### src/rtl/gfx_pkg.sv
// Shared frame-buffer constants and drawing-engine state type.
// The scan-out side uses the same geometry, so keep these in sync with it.
package gfx_pkg;

  localparam int H_RES   = 640;  // visible pixels per row, also the VRAM row stride
  localparam int V_RES   = 480;  // visible rows
  localparam int ADDR_W  = 19;   // covers H_RES*V_RES = 307200 words
  localparam int COLOR_W = 12;   // RGB444

  localparam int X_W   = 10;     // column coordinate / width
  localparam int Y_W   = 9;      // row coordinate / height
  localparam int EXT_W = 11;     // x+w and y+h sums without overflow

  typedef enum logic [1:0] {
    ST_IDLE  = 2'd0,
    ST_SETUP = 2'd1,
    ST_FILL  = 2'd2
  } fill_state_t;

endpackage

### src/rtl/rect_clip.sv
// Combinational clip of a rectangle against the visible area, plus the
// linear VRAM address of the top row (y*640 built from two shifts).
module rect_clip
  import gfx_pkg::*;
(
  input  logic [X_W-1:0]    x,
  input  logic [Y_W-1:0]    y,
  input  logic [X_W-1:0]    w,
  input  logic [Y_W-1:0]    h,
  output logic [EXT_W-1:0]  x_end,
  output logic [EXT_W-1:0]  y_end,
  output logic [ADDR_W-1:0] row_base,
  output logic              empty
);

  localparam logic [EXT_W-1:0] H_LIM = EXT_W'(H_RES);
  localparam logic [EXT_W-1:0] V_LIM = EXT_W'(V_RES);

  logic [EXT_W-1:0]  x_sum;
  logic [EXT_W-1:0]  y_sum;
  logic [ADDR_W-1:0] y_ext;

  // Exclusive end coordinates clamped to the screen, empty detect, row base.
  always_comb begin
    x_sum    = {1'b0, x} + {1'b0, w};
    y_sum    = {2'b00, y} + {2'b00, h};
    x_end    = (x_sum > H_LIM) ? H_LIM : x_sum;
    y_end    = (y_sum > V_LIM) ? V_LIM : y_sum;
    y_ext    = ADDR_W'(y);
    row_base = (y_ext << 9) + (y_ext << 7);
    empty    = (w == '0) || (h == '0) ||
               ({1'b0, x} >= H_LIM) || ({2'b00, y} >= V_LIM);
  end

endmodule

### src/rtl/vram_rect_fill.sv
// Rectangle-fill engine: latches one command, clips it, then streams one
// solid-colour VRAM write per accepted cycle in raster order.
module vram_rect_fill
  import gfx_pkg::*;
(
  input  logic               clk,
  input  logic               rst_n,
  input  logic               cmd_valid,
  output logic               cmd_ready,
  input  logic [X_W-1:0]     cmd_x,
  input  logic [Y_W-1:0]     cmd_y,
  input  logic [X_W-1:0]     cmd_w,
  input  logic [Y_W-1:0]     cmd_h,
  input  logic [COLOR_W-1:0] cmd_color,
  output logic               vram_we,
  output logic [ADDR_W-1:0]  vram_waddr,
  output logic [COLOR_W-1:0] vram_wdata,
  input  logic               vram_stall,
  output logic               busy,
  output logic               done
);

  localparam logic [ADDR_W-1:0] H_STEP = ADDR_W'(H_RES);

  fill_state_t state_reg, state_next;

  logic [X_W-1:0]     x_reg, x_next;
  logic [Y_W-1:0]     y_reg, y_next;
  logic [X_W-1:0]     w_reg, w_next;
  logic [Y_W-1:0]     h_reg, h_next;
  logic [COLOR_W-1:0] color_reg, color_next;
  logic [EXT_W-1:0]   x_end_reg, x_end_next;
  logic [EXT_W-1:0]   y_end_reg, y_end_next;
  logic [X_W-1:0]     cx_reg, cx_next;
  logic [Y_W-1:0]     cy_reg, cy_next;
  logic [ADDR_W-1:0]  row_base_reg, row_base_next;
  logic [ADDR_W-1:0]  addr_reg, addr_next;
  logic               we_reg, we_next;
  logic [COLOR_W-1:0] wdata_reg, wdata_next;
  logic               busy_reg, busy_next;
  logic               done_reg, done_next;

  logic [EXT_W-1:0]   clip_x_end;
  logic [EXT_W-1:0]   clip_y_end;
  logic [ADDR_W-1:0]  clip_row_base;
  logic               clip_empty;
  logic               accepted;
  logic [EXT_W-1:0]   cx_inc;
  logic [EXT_W-1:0]   cy_inc;

  rect_clip u_clip (
    .x        (x_reg),
    .y        (y_reg),
    .w        (w_reg),
    .h        (h_reg),
    .x_end    (clip_x_end),
    .y_end    (clip_y_end),
    .row_base (clip_row_base),
    .empty    (clip_empty)
  );

  assign cmd_ready  = (state_reg == ST_IDLE);
  assign vram_we    = we_reg;
  assign vram_waddr = addr_reg;
  assign vram_wdata = wdata_reg;
  assign busy       = busy_reg;
  assign done       = done_reg;

  // State register.
  always_ff @(posedge clk or negedge rst_n) begin
    if (!rst_n) state_reg <= ST_IDLE;
    else        state_reg <= state_next;
  end

  // Next-state, pointer advance and registered-output decode.
  always_comb begin
    state_next    = state_reg;
    x_next        = x_reg;
    y_next        = y_reg;
    w_next        = w_reg;
    h_next        = h_reg;
    color_next    = color_reg;
    x_end_next    = x_end_reg;
    y_end_next    = y_end_reg;
    cx_next       = cx_reg;
    cy_next       = cy_reg;
    row_base_next = row_base_reg;
    addr_next     = addr_reg;
    we_next       = we_reg;
    wdata_next    = wdata_reg;
    done_next     = 1'b0;
    accepted      = we_reg & ~vram_stall;
    cx_inc        = {1'b0, cx_reg} + 1'b1;
    cy_inc        = {2'b00, cy_reg} + 1'b1;

    case (state_reg)
      ST_IDLE: begin
        if (cmd_valid) begin
          x_next     = cmd_x;
          y_next     = cmd_y;
          w_next     = cmd_w;
          h_next     = cmd_h;
          color_next = cmd_color;
          state_next = ST_SETUP;
        end
      end
      ST_SETUP: begin
        x_end_next = clip_x_end;
        y_end_next = clip_y_end;
        if (clip_empty) begin
          state_next = ST_IDLE;
          done_next  = 1'b1;
        end else begin
          state_next    = ST_FILL;
          cx_next       = x_reg;
          cy_next       = y_reg;
          row_base_next = clip_row_base;
          addr_next     = clip_row_base + ADDR_W'(x_reg);
          we_next       = 1'b1;
          wdata_next    = color_reg;
        end
      end
      ST_FILL: begin
        // A stalled write leaves every register untouched.
        if (accepted) begin
          if (cx_inc < x_end_reg) begin
            cx_next   = cx_reg + 1'b1;
            addr_next = addr_reg + 1'b1;
          end else if (cy_inc < y_end_reg) begin
            cx_next       = x_reg;
            cy_next       = cy_reg + 1'b1;
            row_base_next = row_base_reg + H_STEP;
            addr_next     = row_base_reg + H_STEP + ADDR_W'(x_reg);
          end else begin
            state_next = ST_IDLE;
            we_next    = 1'b0;
            done_next  = 1'b1;
          end
        end
      end
      default: begin
        state_next = ST_IDLE;
        we_next    = 1'b0;
      end
    endcase

    busy_next = (state_next != ST_IDLE);
  end

  // Datapath and output registers.
  always_ff @(posedge clk or negedge rst_n) begin
    if (!rst_n) begin
      x_reg        <= '0;
      y_reg        <= '0;
      w_reg        <= '0;
      h_reg        <= '0;
      color_reg    <= '0;
      x_end_reg    <= '0;
      y_end_reg    <= '0;
      cx_reg       <= '0;
      cy_reg       <= '0;
      row_base_reg <= '0;
      addr_reg     <= '0;
      we_reg       <= 1'b0;
      wdata_reg    <= '0;
      busy_reg     <= 1'b0;
      done_reg     <= 1'b0;
    end else begin
      x_reg        <= x_next;
      y_reg        <= y_next;
      w_reg        <= w_next;
      h_reg        <= h_next;
      color_reg    <= color_next;
      x_end_reg    <= x_end_next;
      y_end_reg    <= y_end_next;
      cx_reg       <= cx_next;
      cy_reg       <= cy_next;
      row_base_reg <= row_base_next;
      addr_reg     <= addr_next;
      we_reg       <= we_next;
      wdata_reg    <= wdata_next;
      busy_reg     <= busy_next;
      done_reg     <= done_next;
    end
  end

endmodule

### config.mk
export PLATFORM = ihp-sg13g2
export DESIGN_NAME = vram_rect_fill
export DESIGN_NICKNAME = d
export VERILOG_FILES = /design/src/rtl/gfx_pkg.sv /design/src/rtl/rect_clip.sv /design/src/rtl/vram_rect_fill.sv
export SDC_FILE = /design/constraint.sdc
export NUM_CORES = 1
export LEC_CHECK = 0
export ABC_AREA = 0
export BUFFER_PORTS_ARGS = -buffer_cell sg13g2_buf_2
export CAP_MARGIN = 40
export CORE_UTILIZATION = 55
export CTS_CLUSTER_DIAMETER = 120
export DETAILED_ROUTE_END_ITERATION = 12
export GPL_TIMING_DRIVEN = 0
export PLACE_DENSITY_LB_ADDON = 0.15
export SETUP_SLACK_MARGIN = 0.4
export SLEW_MARGIN = 25
export SYNTH_ARGS = -nofsm -noshare
export SYNTH_HDL_FRONTEND = slang
export SYNTH_HIERARCHICAL = 1
export SYNTH_SLANG_ARGS = --single-unit
export TNS_END_PERCENT = 5
### constraint.sdc
create_clock -name clk -period 4.8 [get_ports clk]
set_clock_uncertainty 0.15 [all_clocks]
set_input_delay 1.2 -clock clk [delete_from_list [all_inputs] [get_ports clk]]
set_output_delay 1.2 -clock clk [all_outputs]
set_load 0.01 [all_outputs]
**After elaboration in Yosys (flattened, before gate mapping)**

Cells that the tools add are included.

- Output and inout port bits: 35
- Word-level logic and storage cells: 96
- Register bits after elaboration: 146

- $lt $le $gt $ge: 6
- Multiplexer cells: 38
- Add/subtract/negate cells: 11
- Reductions and logical operators: 13
- Bitwise operators: 4
- Equality and inequality tests: 8

Operators with widths:

| operator | count |
|---|---|
| 2-to-1 mux 19 bit | 8 |
| one-hot mux 19 bit (2 select lines) | 2 |
| 2-to-1 mux 10 bit | 4 |
| adder 19 x 10 -> 19 bit | 2 |
| 2-to-1 mux 9 bit | 4 |
| 2-to-1 mux 11 bit | 2 |
| one-hot mux 10 bit (2 select lines) | 1 |
| adder 18 x 16 -> 19 bit | 1 |
| adder 19 x 1 -> 19 bit (second input constant) | 1 |
| adder 19 x 10 -> 19 bit (second input constant) | 1 |
| one-hot mux 9 bit (2 select lines) | 1 |
| adder 10 x 1 -> 11 bit (second input constant) | 1 |
| adder 10 x 10 -> 11 bit | 1 |
| > comparator 11 x 10 -> 1 bit (second input constant) | 1 |
| > comparator 11 x 9 -> 1 bit (second input constant) | 1 |
| < comparator 10 x 11 -> 1 bit | 1 |
| < comparator 11 bit | 1 |
| adder 10 x 1 -> 10 bit (second input constant) | 1 |
| adder 9 x 1 -> 10 bit (second input constant) | 1 |
| adder 9 x 9 -> 10 bit | 1 |
| >= comparator 10 bit (second input constant) | 1 |
| logical NOT 10 bit | 1 |
| 2-to-1 mux 2 bit | 5 |
| inequality test 2 bit (second input constant) | 5 |
| 18 further kinds | 32 |

**Logic depth before layout (Yosys ltp)**

Gate-level depths: netlist of the first run.

- Depth after elaboration: 7
- Mapped depth: 16

**Cells and area by module**

Netlist of the first run, hierarchy kept.

By module, submodules not included:

| module | area each (um^2) | cells an instance | sequential area each (um^2) | times used |
|---|---|---|---|---|
| vram_rect_fill | 16707.6 | 1069 | 7152.4 | 1 |
| rect_clip | 2687.0 | 268 | 0.0 | 1 |

**Least setup slack after synthesis of the first run**

No wires, ideal clock.

- Path kind: register to register
- Start point: register cx_reg[2]
- End point: register row_base_reg[17]
- Cell stages (with the launch flop): 16
- Slack: 2.606 ns
- Path buffers: 4
- Setup time: 0.139 ns
- Period minus slack after synthesis: 2.194 ns
- Arrival time: 1.906 ns
- Cell sequence: dfrbpq_1 > buf_16 > nand3_1 > buf_4 > or2_1 > buf_4 > xnor2_1 > a21o_1 > a221oi_1 > and3_2 > a21oi_2 > or3_1 > buf_8 > nor3_2 > nand4_1 > a221oi_1

- Cells in the longest elaborated chain, start to end: 4

Ends and longest elaborated chain:

| item | line | source |
|---|---|---|
| from (decl) | vram_rect_fill.sv:34 | `logic [X_W-1:0] cx_reg, cx_next;` |
| from (signal assigned) | vram_rect_fill.sv:176 | `cx_reg <= cx_next;` |
| adder 10 x 1 -> 11 bit | vram_rect_fill.sv:93 | `cx_inc = {1'b0, cx_reg} + 1'b1;` |
| < comparator 11 bit | vram_rect_fill.sv:126 | `if (cx_inc < x_end_reg) begin` |
| inequality test 2 bit (no source line) | -- |  |
| AND reduction 5 bit (no source line) | -- |  |
| to (signal assigned) | vram_rect_fill.sv:178 | `row_base_reg <= row_base_next;` |
| to (decl) | vram_rect_fill.sv:36 | `logic [ADDR_W-1:0] row_base_reg, row_base_next;` |

No other way between the ends.
A chain may end at the register's enable or synchronous reset.

**Final worst setup path of the first run**

- Start point: register cy_reg[3]
- End point: register row_base_reg[12]

- Cells in the longest elaborated chain, start to end: 4

Ends and longest elaborated chain:

| item | line | source |
|---|---|---|
| from (decl) | vram_rect_fill.sv:35 | `logic [Y_W-1:0] cy_reg, cy_next;` |
| from (signal assigned) | vram_rect_fill.sv:177 | `cy_reg <= cy_next;` |
| adder 9 x 1 -> 10 bit | vram_rect_fill.sv:94 | `cy_inc = {2'b00, cy_reg} + 1'b1;` |
| < comparator 10 x 11 -> 1 bit | vram_rect_fill.sv:129 | `end else if (cy_inc < y_end_reg) begin` |
| inequality test 2 bit (no source line) | -- |  |
| AND reduction 5 bit (no source line) | -- |  |

No other way between the ends.

==> flow_summary_export.csv, run 1 <==
group,metric,value,unit
floorplan,start_util,0.559,
global_route,grt_usage,0.122,
flow_run,maxCapViolCount,0,
synthesis,seq_area_frac_synth,0.369,
placement,port_buffers,88,
timing,worst_pin_slew,0.384,ns
timing,drv_fanout,1,
cts,cts_tree,"built",
detailed_routing,firstDrtPassIters,5,
synthesis,synth.ff_latch_count,146,
synthesis,yosysTopAreaCell,"dfrbpq_1",
timing,tns,0,ns
detailed_routing,vias_per_cell,6.58,
timing,slew_headroom,0.847,
critical_path,r2r_slack,2.08,ns
final_layout,layout.cells.non_filler,1584,
final_layout,nFillCells,1780,
timing,finalHoldViolations,0,
cts,clockBufferDepth,3,
floorplan,die-height,223,um
critical_path,cp_data_required_time,4.89,ns
timing,drv_slew,0,
cts,cts.reportedPaths.clkPinSlew,0.03,ns
final_layout,seq_area,7150,um2
cts,root_buffer,"buf_8",
synthesis,synthTopCellsByArea,"dfrbpq_1 (37%), mux2_1 (9.3%), o21ai_1 (6.2%)",
synthesis,yosysUniqueCellTypes,36,
critical_path,endpoint_kind,"register",
final_layout,fin_nets,1626,
timing,fin_crit_sh,0.566,
critical_path,reg2reg_depth,18,
cts,ctsHoldBuffers,0,
detailed_routing,vias,10400,
detailed_routing,postRouteAntennaNets,0,
worst_hold_path,hold_start,"vram_waddr[14]",
synthesis,synth_top_area_frac,0.369,
detailed_routing,drt-wirelength-per-cell,28.6,um
global_route,antenna_found_initial,0,
cts,cts_buffers,49,
critical_path,reg2reg_to,"row_base_reg[12]",
critical_path,critPathMaxFanout,8,
placement,gp_congestion,0.560,
final_layout,drive_gt1_frac,0.115,
floorplan,taps,0,
cts,htree_levels,5,
timing,post-route-min-period,2.72,ns
critical_path,crit_arrival,2.81,ns
worst_hold_path,holdPathEnd,"vram_waddr[14]",
floorplan,fp.coreArea,34700,um2
timing,setup_viol,0,
worst_hold_path,hp-class,"register to register",
global_route,grt_pass1_wl,70200,um
cts,cts_resized,0,
critical_path,criticalPathCategory,"register to register",
worst_hold_path,whs_path_depth,2,
global_route,grt.busiest_layer,"Metal2",
synthesis,yosys_warnings,4,
final_layout,syn2layout_area_growth,15.9,%
global_route,grt_use_metal4,0.00452,
synthesis,syn_avg_cell_area,14.5,um2
detailed_routing,routed_wl,45300,um
placement,place_inst,1521,
final_layout,multi_input_area,10900,um2
timing,rsz0062_at_grt,"false",
critical_path,startpoint_type,"register",
critical_path,rr_startpoint,"cy_reg[3]",
global_route,grt-ovfl-total,0,
detailed_routing,drtIter0Drc,699,
status,outcome,"finished, violations left",
placement,dp_hpwl,35700,um
status,violations,"fanout limit",
global_route,use_metal2,0.282,
cts,cts_setup_buffers,0,
final_layout,n_antenna_cell,0,
synthesis,netlist_area,19400,um2
floorplan,dieArea,49600,um2
cts,clock-sinks,146,
synthesis,netlist_instances,1337,
floorplan,die_x,223,um
global_route,grt_max_degree,17,
global_route,groute.layer.metal3.usage,0.209,
floorplan,num_io_pins,89,
timing,max_freq,368,MHz
detailed_routing,drc,0,
cts,clkLatencyLatePin,0.38,ns
floorplan,row_count,49,
global_route,grt_pass1_vias,10300,
-- stage by stage --
step	worst slack, ns	area (um2)	hold slack (ns)	util
5_1_grt	1.92	22500	0.170	0.648
3_5_place_dp	2.19	20900	0.139	0.603
4_1_cts	2.17	22500	0.149	0.648
3_3_place_gp	1.38	20300	0.144	0.584
6_report	2.08	22500	0.154	0.648
2_1_floorplan	2.61	19500	0.144	-
-- cell type report --
| type | instances | share of cell area |
|---|---|---|
| Sequential cell | 146 | 0.318 |
| Tie cell | 10 | 0.00323 |
| Inverter | 55 | 0.0134 |
| Multi-Input combinational cell | 1013 | 0.484 |
| Buffer | 122 | 0.0467 |
| Timing Repair Buffer | 175 | 0.0636 |
| Clock inverter | 14 | 0.00339 |
| Clock buffer | 49 | 0.0669 |
-- logic make-up after synthesis --
logic type,after synthesis,synth area share
compound gates,318,0.167
xor+xnor,101,0.0756
buf+inv,177,0.0696
flops,146,0.369
mux,99,0.0926
other cells,1,0.000374
simple gates,495,0.226
-- routing by layer --
| layer | wire length (um) | up-vias |
|---|---|---|
| Metal5 | 110 | - |
| Metal4 | 2600 | 12 |
| Metal3 | 21400 | 410 |
| Metal2 | 21200 | 4779 |
| Metal1 | - | 5220 |
-- cell usage after synthesis, drive strengths merged --
cell type and number:
buf 122, nor2 101, inv 55, and4 8
nor4 19, nand3b 6, nor2b 16, and2 50
o21ai 133, nand4 23, dfrbpq 146, nor3 43
nand2b 32, nand3 46, or2 31, xnor2 66
mux2 99, a221oi 28, a21oi 91, or3 7
tielo 1, xor2 35, and3 10, nand2 100
a21o 30, or4 3, a22oi 36
-- worst max-delay path by stage --
stage	from	to	slack, ns	depth (start not counted)
6_report	cy_reg[3]	row_base_reg[12]	2.08	18
5_1_grt	cy_reg[3]	row_base_reg[12]	1.92	17
4_1_cts	cy_reg[3]	row_base_reg[12]	2.17	18
3_5_place_dp	cy_reg[3]	row_base_reg[17]	2.19	17
3_3_place_gp	rst_n	cx_reg[5]	1.38	1
2_1_floorplan	cx_reg[2]	row_base_reg[17]	2.61	15
-- worst max-delay path, stage by stage (launching register included) --
cell and delay (ns):
dfrbpq_1 0.18, buf_2 0.08, buf_1 0.15, and4_1 0.19, buf_2 0.11, and2_1 0.09, buf_1 0.11, a21oi_1 0.05
nor3_1 0.15, o21ai_1 0.09, and4_1 0.12, buf_2 0.12, nor3_2 0.10, buf_1 0.23, nand2_1 0.10, buf_4 0.09
buf_1 0.17, nor4_1 0.22, nor4_1 0.09
-- cells in the final DEF, fill, tap and decap left out, types with 36 or more instances in the layout --
cell / Yosys / routed
buf_1: 91 / 178
dfrbpq_1: 146 / 146
o21ai_1: 133 / 133
buf_2: 22 / 110
nor2_1: 100 / 100
nand2_1: 100 / 100
mux2_1: 99 / 99
a21oi_1: 86 / 86
inv_1: 54 / 68
xnor2_1: 66 / 66
and2_1: 50 / 50
nand3_1: 46 / 46
nor3_1: 38 / 38
buf_8: 3 / 36
a22oi_1: 36 / 36
Power of run 1 is left out: the tool's default activity adds up to more than one toggle a clock period on the data nets, which glitch-free logic cannot reach.
==> run 2, diff against run 1 <==
clock period = 2.82 ns   (was 4.8 ns; I/O delays follow)
==> run 2 against run 1 <==
Via count increased by 2.1%. The run still ends with fanout limit unresolved. Maximum frequency increased by 9.9%. Final area increased by 2.6%. Utilization increased by 1.7 points. Sequential cell count unchanged.
==> flow_summary_export.csv, run 2 (same netlist as run 1, synthesis figures left out) <==
group,metric,value,unit
status,outcome,"finished, violations left",
status,violations,"fanout limit",
final_layout,final_common_cell,"buf_1",
detailed_routing,vias_per_cell,6.57,
final_layout,drive_gt1_frac,0.148,
floorplan,dieArea,49600,um2
placement,dp_hpwl,35700,um
cts,clkLatencyLatePin,0.37,ns
global_route,grt-ovfl-total,0,
final_layout,layout.cells.non_filler,1621,
detailed_routing,postRouteAntennaNets,0,
floorplan,num_io_pins,89,
cts,root_buffer,"buf_8",
final_layout,fin_nets,1663,
detailed_routing,routed_wl,46400,um
floorplan,fp.coreArea,34700,um2
critical_path,criticalPathCategory,"register to register",
detailed_routing,drc,0,
detailed_routing,drtIter0Drc,700,
timing,tns,0,ns
timing,post-route-min-period,2.47,ns
detailed_routing,firstDrtPassIters,5,
floorplan,taps,0,
detailed_routing,vias,10600,
critical_path,endpoint_kind,"register",
placement,gp_congestion,0.560,
critical_path,reg2reg_to,"row_base_reg[17]",
timing,drv_slew,0,
flow_run,maxCapViolCount,0,
cts,clockBufferDepth,3,
global_route,grt_pass1_vias,10400,
final_layout,final_cell_mix,"buf_1 (178), dfrbpq_1 (138), buf_2 (134)",
final_layout,postLayoutCoreUtil,0.665,
cts,ctsHoldBuffers,0,
critical_path,startpoint_type,"register",
floorplan,row_count,49,
critical_path,r2r_slack,0.35,ns
detailed_routing,drt-wirelength-per-cell,28.6,um
global_route,grt_max_degree,17,
timing,rsz0062_at_grt,"true",
placement,place_inst,1521,
critical_path,crit_start,"cx_reg[2]",
detailed_routing,metal4WireLength,2710,um
cts,cts_tree,"built",
cts,cts.reportedPaths.clkPinSlew,0.03,ns
critical_path,crit_arrival,2.55,ns
global_route,grt_usage,0.123,
final_layout,syn2layout_area_growth,18.9,%
critical_path,rr_startpoint,"cx_reg[2]",
global_route,grt_pass1_wl,70500,um
critical_path,cp_data_required_time,2.89,ns
timing,worst_pin_slew,0.366,ns
floorplan,die_x,223,um
timing,setup_viol,0,
cts,htree_levels,5,
worst_hold_path,hp-class,"register to register",
placement,port_buffers,88,
detailed_routing,wl_metal2,21900,um
cts,cts_buffers,49,
timing,max_freq,405,MHz
critical_path,endpoint,"row_base_reg[17]",
timing,holdWs,0.148,ns
timing,slew_headroom,0.854,
cts,clock-sinks,146,
timing,drv_fanout,1,
final_layout,n_antenna_cell,0,
detailed_routing,wl_metal3,21600,um
floorplan,die-height,223,um
timing,finalHoldViolations,0,
global_route,antenna_found_initial,0,
floorplan,start_util,0.559,
critical_path,reg2reg_depth,17,
timing,fin_crit_sh,0.877,
critical_path,critPathMaxFanout,8,
run 2: worst min-delay path by stage:
stage	depth (start not counted)	endpoint	slack [ns]	startpoint
2_1_floorplan	1	vram_we	0.14	state_reg[1]
3_5_place_dp	2	vram_waddr[6]	0.14	vram_waddr[6]
5_1_grt	2	vram_waddr[6]	0.17	vram_waddr[6]
6_report	2	vram_waddr[6]	0.15	vram_waddr[6]
4_1_cts	2	vram_waddr[6]	0.15	vram_waddr[6]
3_3_place_gp	2	vram_waddr[6]	0.14	vram_waddr[6]
run 2: area by class of cell:
class / count / area [um2]
flip-flops and latches: 146 / 7170
inverters: 55 / 301
repair buffers: 212 / 1880
tie cells: 10 / 72.6
plain buffers: 122 / 1090
clock inverters: 14 / 76.2
clock buffers: 49 / 1500
fillers: 1760 / 11600
multi-input cells: 1013 / 11000
run 2: per-stage QoR:
step                setup slack (ns)  cell area [um2]
global placement              -0.104            20300
finish                         0.348            23100
floorplan                      0.626            19500
global route                   0.249            23100
detailed placement             0.207            20900
CTS                            0.341            22600
run 2: layer usage:
metal,vias to the layer above,share of wire,track usage
Metal2,4906,0.47,0.283
Metal4,16,0.058,0.00452
Metal5,-,0.0031,0
Metal1,5289,-,-
Metal3,432,0.47,0.210
run 2: repair_timing:
item / 4_1_cts / 5_1_grt
setup buffers: 11 / 26
gates resized for setup: 11 / 59
pin swaps: 10 / 21
cloned: 0 / 0
endpoints found under the setup margin: 45 / 66
run 2: worst max-delay path: stages, from the launching register on:
cell and delay (ns):
dfrbpq_2 0.20, buf_16 0.08, nand3_1 0.08, buf_4 0.11
or2_1 0.12, buf_8 0.08, xnor2_1 0.09, a21o_1 0.12
a221oi_1 0.13, a21o_1 0.19, a21oi_2 0.13, or3_1 0.19
buf_8 0.09, buf_16 0.07, nor3_2 0.12, buf_1 0.10
nand4_1 0.12, a221oi_1 0.16
Power of run 2 is left out for the same reason.
